==> src/rtl/fft_pkg.sv <==
// Shared FFT types: default sample/frame geometry used by the assembler and FFT_Top.
package fft_pkg;

  localparam int unsigned FFT_SAMPLE_W    = 32;
  localparam int unsigned FFT_BUFFER_SIZE = 32;

  typedef logic signed [FFT_SAMPLE_W-1:0]               sample_t;
  typedef logic        [FFT_BUFFER_SIZE*FFT_SAMPLE_W-1:0] frame_t;

endpackage

==> src/rtl/fft_frame_bank.sv <==
// One ping-pong bank: frame register, its write index and full flag.
module fft_frame_bank import fft_pkg::*; #(
  parameter  int unsigned SAMPLE_W    = FFT_SAMPLE_W,
  parameter  int unsigned BUFFER_SIZE = FFT_BUFFER_SIZE,
  localparam int unsigned IDX_W       = $clog2(BUFFER_SIZE),
  localparam int unsigned FRAME_W     = BUFFER_SIZE * SAMPLE_W
) (
  input  logic                clk,
  input  logic                rst,
  input  logic                wr_en,
  input  logic                clr_idx,
  input  logic                consume,
  input  logic [SAMPLE_W-1:0] sample,
  output logic [FRAME_W-1:0]  frame,
  output logic [IDX_W-1:0]    idx,
  output logic                full
);

  logic [FRAME_W-1:0] frame_q, frame_d;
  logic [IDX_W-1:0]   idx_q, idx_d;
  logic               full_q, full_d;

  // A bank is never written and consumed in the same cycle: writes need !full, consume needs full.
  always_comb begin
    frame_d = frame_q;
    idx_d   = idx_q;
    full_d  = full_q;
    if (consume) full_d = 1'b0;
    if (clr_idx) begin
      idx_d = '0;
    end else if (wr_en) begin
      frame_d[32'(idx_q) * SAMPLE_W +: SAMPLE_W] = sample;
      if (idx_q == IDX_W'(BUFFER_SIZE - 1)) begin
        idx_d  = '0;
        full_d = 1'b1;
      end else begin
        idx_d = idx_q + 1'b1;
      end
    end
  end

  always_ff @(posedge clk or posedge rst) begin
    if (rst) begin
      frame_q <= '0;
      idx_q   <= '0;
      full_q  <= 1'b0;
    end else begin
      frame_q <= frame_d;
      idx_q   <= idx_d;
      full_q  <= full_d;
    end
  end

  assign frame = frame_q;
  assign idx   = idx_q;
  assign full  = full_q;

endmodule

==> src/rtl/fft_frame_assembler.sv <==
// Packs a valid/ready sample stream into BUFFER_SIZE-sample frames using two ping-pong banks.
module fft_frame_assembler import fft_pkg::*; #(
  parameter  int unsigned SAMPLE_W    = FFT_SAMPLE_W,
  parameter  int unsigned BUFFER_SIZE = FFT_BUFFER_SIZE,
  localparam int unsigned IDX_W       = $clog2(BUFFER_SIZE),
  localparam int unsigned FRAME_W     = BUFFER_SIZE * SAMPLE_W
) (
  input  logic                       clk,
  input  logic                       rst,
  input  logic signed [SAMPLE_W-1:0] sample_in,
  input  logic                       sample_valid,
  output logic                       sample_ready,
  input  logic                       flush,
  output logic [FRAME_W-1:0]         frame_out,
  output logic                       frame_valid,
  input  logic                       frame_ready,
  output logic [IDX_W:0]             fill_level,
  output logic                       overrun
);

  logic wr_bank_q, wr_bank_d;
  logic rd_bank_q, rd_bank_d;
  logic overrun_q, overrun_d;

  logic [FRAME_W-1:0] bank_frame [2];
  logic [IDX_W-1:0]   bank_idx   [2];
  logic [1:0]         bank_full;
  logic [1:0]         bank_wr;
  logic [1:0]         bank_clr;
  logic [1:0]         bank_consume;

  logic accept;
  logic consume;
  logic complete;

  assign sample_ready = !bank_full[wr_bank_q] && !flush;
  assign frame_valid  = bank_full[rd_bank_q];
  assign frame_out    = bank_frame[rd_bank_q];
  assign overrun      = overrun_q;
  assign fill_level   = bank_full[wr_bank_q] ? (IDX_W+1)'(BUFFER_SIZE)
                                             : {1'b0, bank_idx[wr_bank_q]};

  assign accept   = sample_valid && sample_ready;
  assign consume  = frame_valid && frame_ready;
  assign complete = accept && (bank_idx[wr_bank_q] == IDX_W'(BUFFER_SIZE - 1));

  always_comb begin
    wr_bank_d = wr_bank_q ^ complete;
    rd_bank_d = rd_bank_q ^ consume;
    overrun_d = overrun_q | (sample_valid && !sample_ready && !flush);
  end

  always_ff @(posedge clk or posedge rst) begin
    if (rst) begin
      wr_bank_q <= 1'b0;
      rd_bank_q <= 1'b0;
      overrun_q <= 1'b0;
    end else begin
      wr_bank_q <= wr_bank_d;
      rd_bank_q <= rd_bank_d;
      overrun_q <= overrun_d;
    end
  end

  for (genvar b = 0; b < 2; b++) begin : g_bank
    assign bank_wr[b]      = accept  && (wr_bank_q == 1'(b));
    assign bank_clr[b]     = flush   && (wr_bank_q == 1'(b));
    assign bank_consume[b] = consume && (rd_bank_q == 1'(b));

    fft_frame_bank #(
      .SAMPLE_W    (SAMPLE_W),
      .BUFFER_SIZE (BUFFER_SIZE)
    ) u_bank (
      .clk     (clk),
      .rst     (rst),
      .wr_en   (bank_wr[b]),
      .clr_idx (bank_clr[b]),
      .consume (bank_consume[b]),
      .sample  (sample_in),
      .frame   (bank_frame[b]),
      .idx     (bank_idx[b]),
      .full    (bank_full[b])
    );
  end

endmodule

==> config.mk <==
export PLATFORM = asap7
export DESIGN_NAME = fft_frame_assembler
export DESIGN_NICKNAME = d
export VERILOG_FILES = /design/src/rtl/fft_pkg.sv /design/src/rtl/fft_frame_bank.sv /design/src/rtl/fft_frame_assembler.sv
export SDC_FILE = /design/constraint.sdc
export NUM_CORES = 2
export LEC_CHECK = 0
export BUFFER_PORTS_ARGS = -buffer_cell BUFx2_ASAP7_75t_R
export CELL_PAD_IN_SITES_DETAIL_PLACEMENT = 0
export CELL_PAD_IN_SITES_GLOBAL_PLACEMENT = 1
export CORE_MARGIN = 2.5
export CORE_UTILIZATION = 45
export CORNER = BC
export DETAILED_ROUTE_END_ITERATION = 7
export PLACE_DENSITY = 0.82
export SLEW_MARGIN = 20
export SYNTH_ARGS = -nofsm -noshare
export SYNTH_HDL_FRONTEND = slang
export SYNTH_SLANG_ARGS = --single-unit
==> constraint.sdc <==
# times in ps, capacitances in fF
create_clock -name clk -period 6040 [get_ports clk]
set_input_delay 302 -clock clk [delete_from_list [all_inputs] [get_ports clk]]
set_output_delay 302 -clock clk [all_outputs]
set_load 10 [all_outputs]
==> run metrics <==
status=complete, no violations; hold_buf cts=0; Ports=1070; Mapped Avg Cell Area=0.150 µm²; Post-CTS Setup Bufs=0; H-tree depth=3; Area Growth Syn to Fin=13.4%; WL M3=25.7 mm; Syn Inst Count=9855; setup_tns=0 ps; first-pass GRT wire length=71.8 mm; Fin Hold WS=37.1 ps; critical path class=register to primary output; Switching Fraction=31.0%; FF-to-FF Start=g_bank[0].u_bank.idx[3]; Crit-path slowest cell=BUFx3; fin crit period=953 ps; pre-CTS setup slack=5245 ps; CTS buffer count=110; cells on worst reg2reg path=6; critical path arrival=651 ps; final WL=53.4 mm; Core Area=3260 µm²; layout cell share with drive strength beyond 1=24.5%; PortBufs=1069; Netlist Area Pre-Place=1480 µm²; Static Leak=992 nW; post-synthesis sequential area ratio=53.0%; Internal Pwr Total=752 µW; Async S/R FF share, synth=100%; DR pass1 iterations=5; Peak Freq=1050 MHz; Setup crit end kind=primary output; fin crit share=15.8%; max incr delay on CP=59 ps; total track usage=15.8%; Initial Utilization=45.3%; clock transition at the registers of the reported paths=16 ps; CTS tree=done; Max VDD drop=375 µV; Die Wd=62.3 µm; Hold Path Sink=g_bank[0].u_bank.frame[683]; Synth area leader=DFFASRHQNx1; routed vias=111000; worst hold stages=1; Nets=12400; Die Footprint=3880 µm²; crit path cell chain=BUFx6f, BUFx16f, BUFx6f, BUFx16f, BUFx6f, BUFx3, AND2x2, AOI21x1, BUFx2; ranking of synthesized cells by area=DFFASRHQNx1 (53%), AO21x1 (9.2%), NOR2x1 (7.2%); Avg Vias per Cell=8.48; RSZ-0062 raised after global routing=false; M2 wire length=16.2 mm; skew final=13.1 ps; Die Span Y=62.3 µm; Ant. Diodes=0; # fillers=16200; synth unique cells=36; clock latency at the later pin of the worst-skew pair=106 ps; top_reg_cell synth=DFFASRHQNx1; top post-synthesis cells by count=DFFASRHQNx1 (2063), AO21x1 (1559), NOR2x1 (1208); Largest delay share family, worst path=buffers and inverters; grt ovf=0; Fin. Hold Viols=0; R2R Setup Slk=5566 ps; M4 WL=9.31 mm; DRT antenna net count=0; area share of the largest cell type after synthesis=53.0%; Required @ worst endpoint=5738 ps; Hold/Removal Path Class=register to register; routability cong.=0.615; final total power=1.09 mW; number of global-route vias before repair=90800; Starting DRT DRC Count=3295; worst-path fanout max=102; combinational share of power=16.7%; clock power share=43.5%; PD cells=652 nW/µm²; pin count of the biggest net entering global routing=142; WL per Instance=4.09 µm; CP dominant cell by count=BUFx6f; register area=782 µm²; Seq cells post-synth=2063; cts repair resizes=0; row cnt=211; multi-input logic area=604 µm²; final setup margin=5087 ps; Clock Tree Buf Depth=4; P_sw=338 µW; HP Start=g_bank[0].u_bank.frame[683]; # setup viols final=0; max_slew headroom=2.53%; Flop pwr share=39.9%; yosys warns=1; Setup crit start kind=register; DRC=0; worst-margin pin slew=312 ps; hpwl dp=35.5 mm; Clock Tree Root=BUFx16f; Max-cap violations=0; max-slew violation count=0; Sink Count=2063; most frequent cell after synthesis=DFFASRHQNx1; WP buf/inv=7; R2R Path End=g_bank[0].u_bank.frame[325]
-- flip-flops by register name, indices dropped and copies added, names as in the netlist --
name,flops
g_bank.u_bank.frame,2048
g_bank.u_bank.idx,10
g_bank.u_bank.full,2
overrun,1
rd_bank_q,1
wr_bank_q,1
-- stage by stage --
| stage | instance area (µm²) | utilization [%] | std cells |
|---|---|---|---|
| after global routing | 1670 | 51.3 | 13100 |
| after detailed placement | 1600 | 49.2 | 12800 |
| after global placement | 1600 | 49.2 | 12800 |
| after floorplan | 1570 | - | 11900 |
| final | 1670 | 51.3 | 13100 |
| after CTS | 1670 | 51.1 | 13000 |
-- cell usage in the layout (no fill, tap or decap), drive strengths merged --
| master | netlist | layout |
|---|---|---|
| AO22 | 45 | 45 |
| OA211 | 4 | 4 |
| OR3 | 82 | 82 |
| CKINVDC | 0 | 4 |
| DFFASRHQN | 2063 | 2063 |
| AND3 | 347 | 347 |
| OR5 | 6 | 6 |
| AND4 | 86 | 86 |
| AND5 | 5 | 5 |
| OAI22 | 10 | 10 |
| AO32 | 2 | 2 |
| OA21 | 738 | 738 |
| OR2 | 3 | 3 |
| OAI21 | 60 | 60 |
| NOR2 | 1210 | 1210 |
| XNOR2 | 11 | 11 |
| TIEHI | 1 | 2063 |
| NAND3 | 1 | 1 |
| AOI21 | 684 | 684 |
| AO21 | 1560 | 1560 |
| OR4 | 17 | 17 |
| NAND2 | 774 | 774 |
| AND2 | 808 | 808 |
| BUF | 922 | 1397 |
| INV | 416 | 454 |
-- kinds of logic after synthesis --
logic type      after synthesis  share of synthesized area [%]
simple gates               3339                           19.9
compound gates             3103                           20.8
flops                      2063                           53.0
buf+inv                    1338                           6.19
xor+xnor                     11                          0.120
other cells                   1                        0.00296
-- worst max path at each step --
stage               startpoint                        end  cells past startpoint
floorplan                  rst  g_bank[0].u_bank.frame[0]                      1
global placement     rd_bank_q             frame_out[401]                      6
detailed placement   rd_bank_q             frame_out[394]                      6
CTS                  rd_bank_q             frame_out[394]                      6
global route         rd_bank_q             frame_out[898]                      9
finish               rd_bank_q             frame_out[854]                      9
-- routing by layer --
layer | vias up | part of all wire [%] | GRT usage (%)
M7 | - | 0.011 | 0
M6 | 4 | 0.080 | 0.0535
M5 | 22 | 4.0 | 3.73
M4 | 1215 | 17 | 7.88
M3 | 11000 | 48 | 31.8
M2 | 63600 | 30 | 34.2
M1 | 35100 | - | -
-- worst reg2reg max path: stages, from the launching register on --
cell and delay [ps]:
DFFASRHQNx1 92, INVx1 87, XNOR2x2 74, OR4x2 62, BUFx3 72, NAND2x1 50
OA21x2 19
-- power groups by stage --
stage               sequential, mW  clock, mW  combinational, mW
detailed placement           0.446          0              0.179
global route                 0.435      0.488              0.187
global placement             0.446          0              0.178
CTS                          0.436      0.473              0.179
floorplan                    0.558          0              0.139
finish                       0.435      0.474              0.182
-- final cells by class --
class,count,area share [%]
Clock inverter,42,0.276
Tap cell,635,1.11
Multi-Input combinational cell,6453,36.1
Clock buffer,159,3.34
Timing Repair Buffer,1238,6.03
Tie cell,2063,5.39
Inverter,416,1.10
Sequential cell,2063,46.7
(Power assumes the default switching activity.)
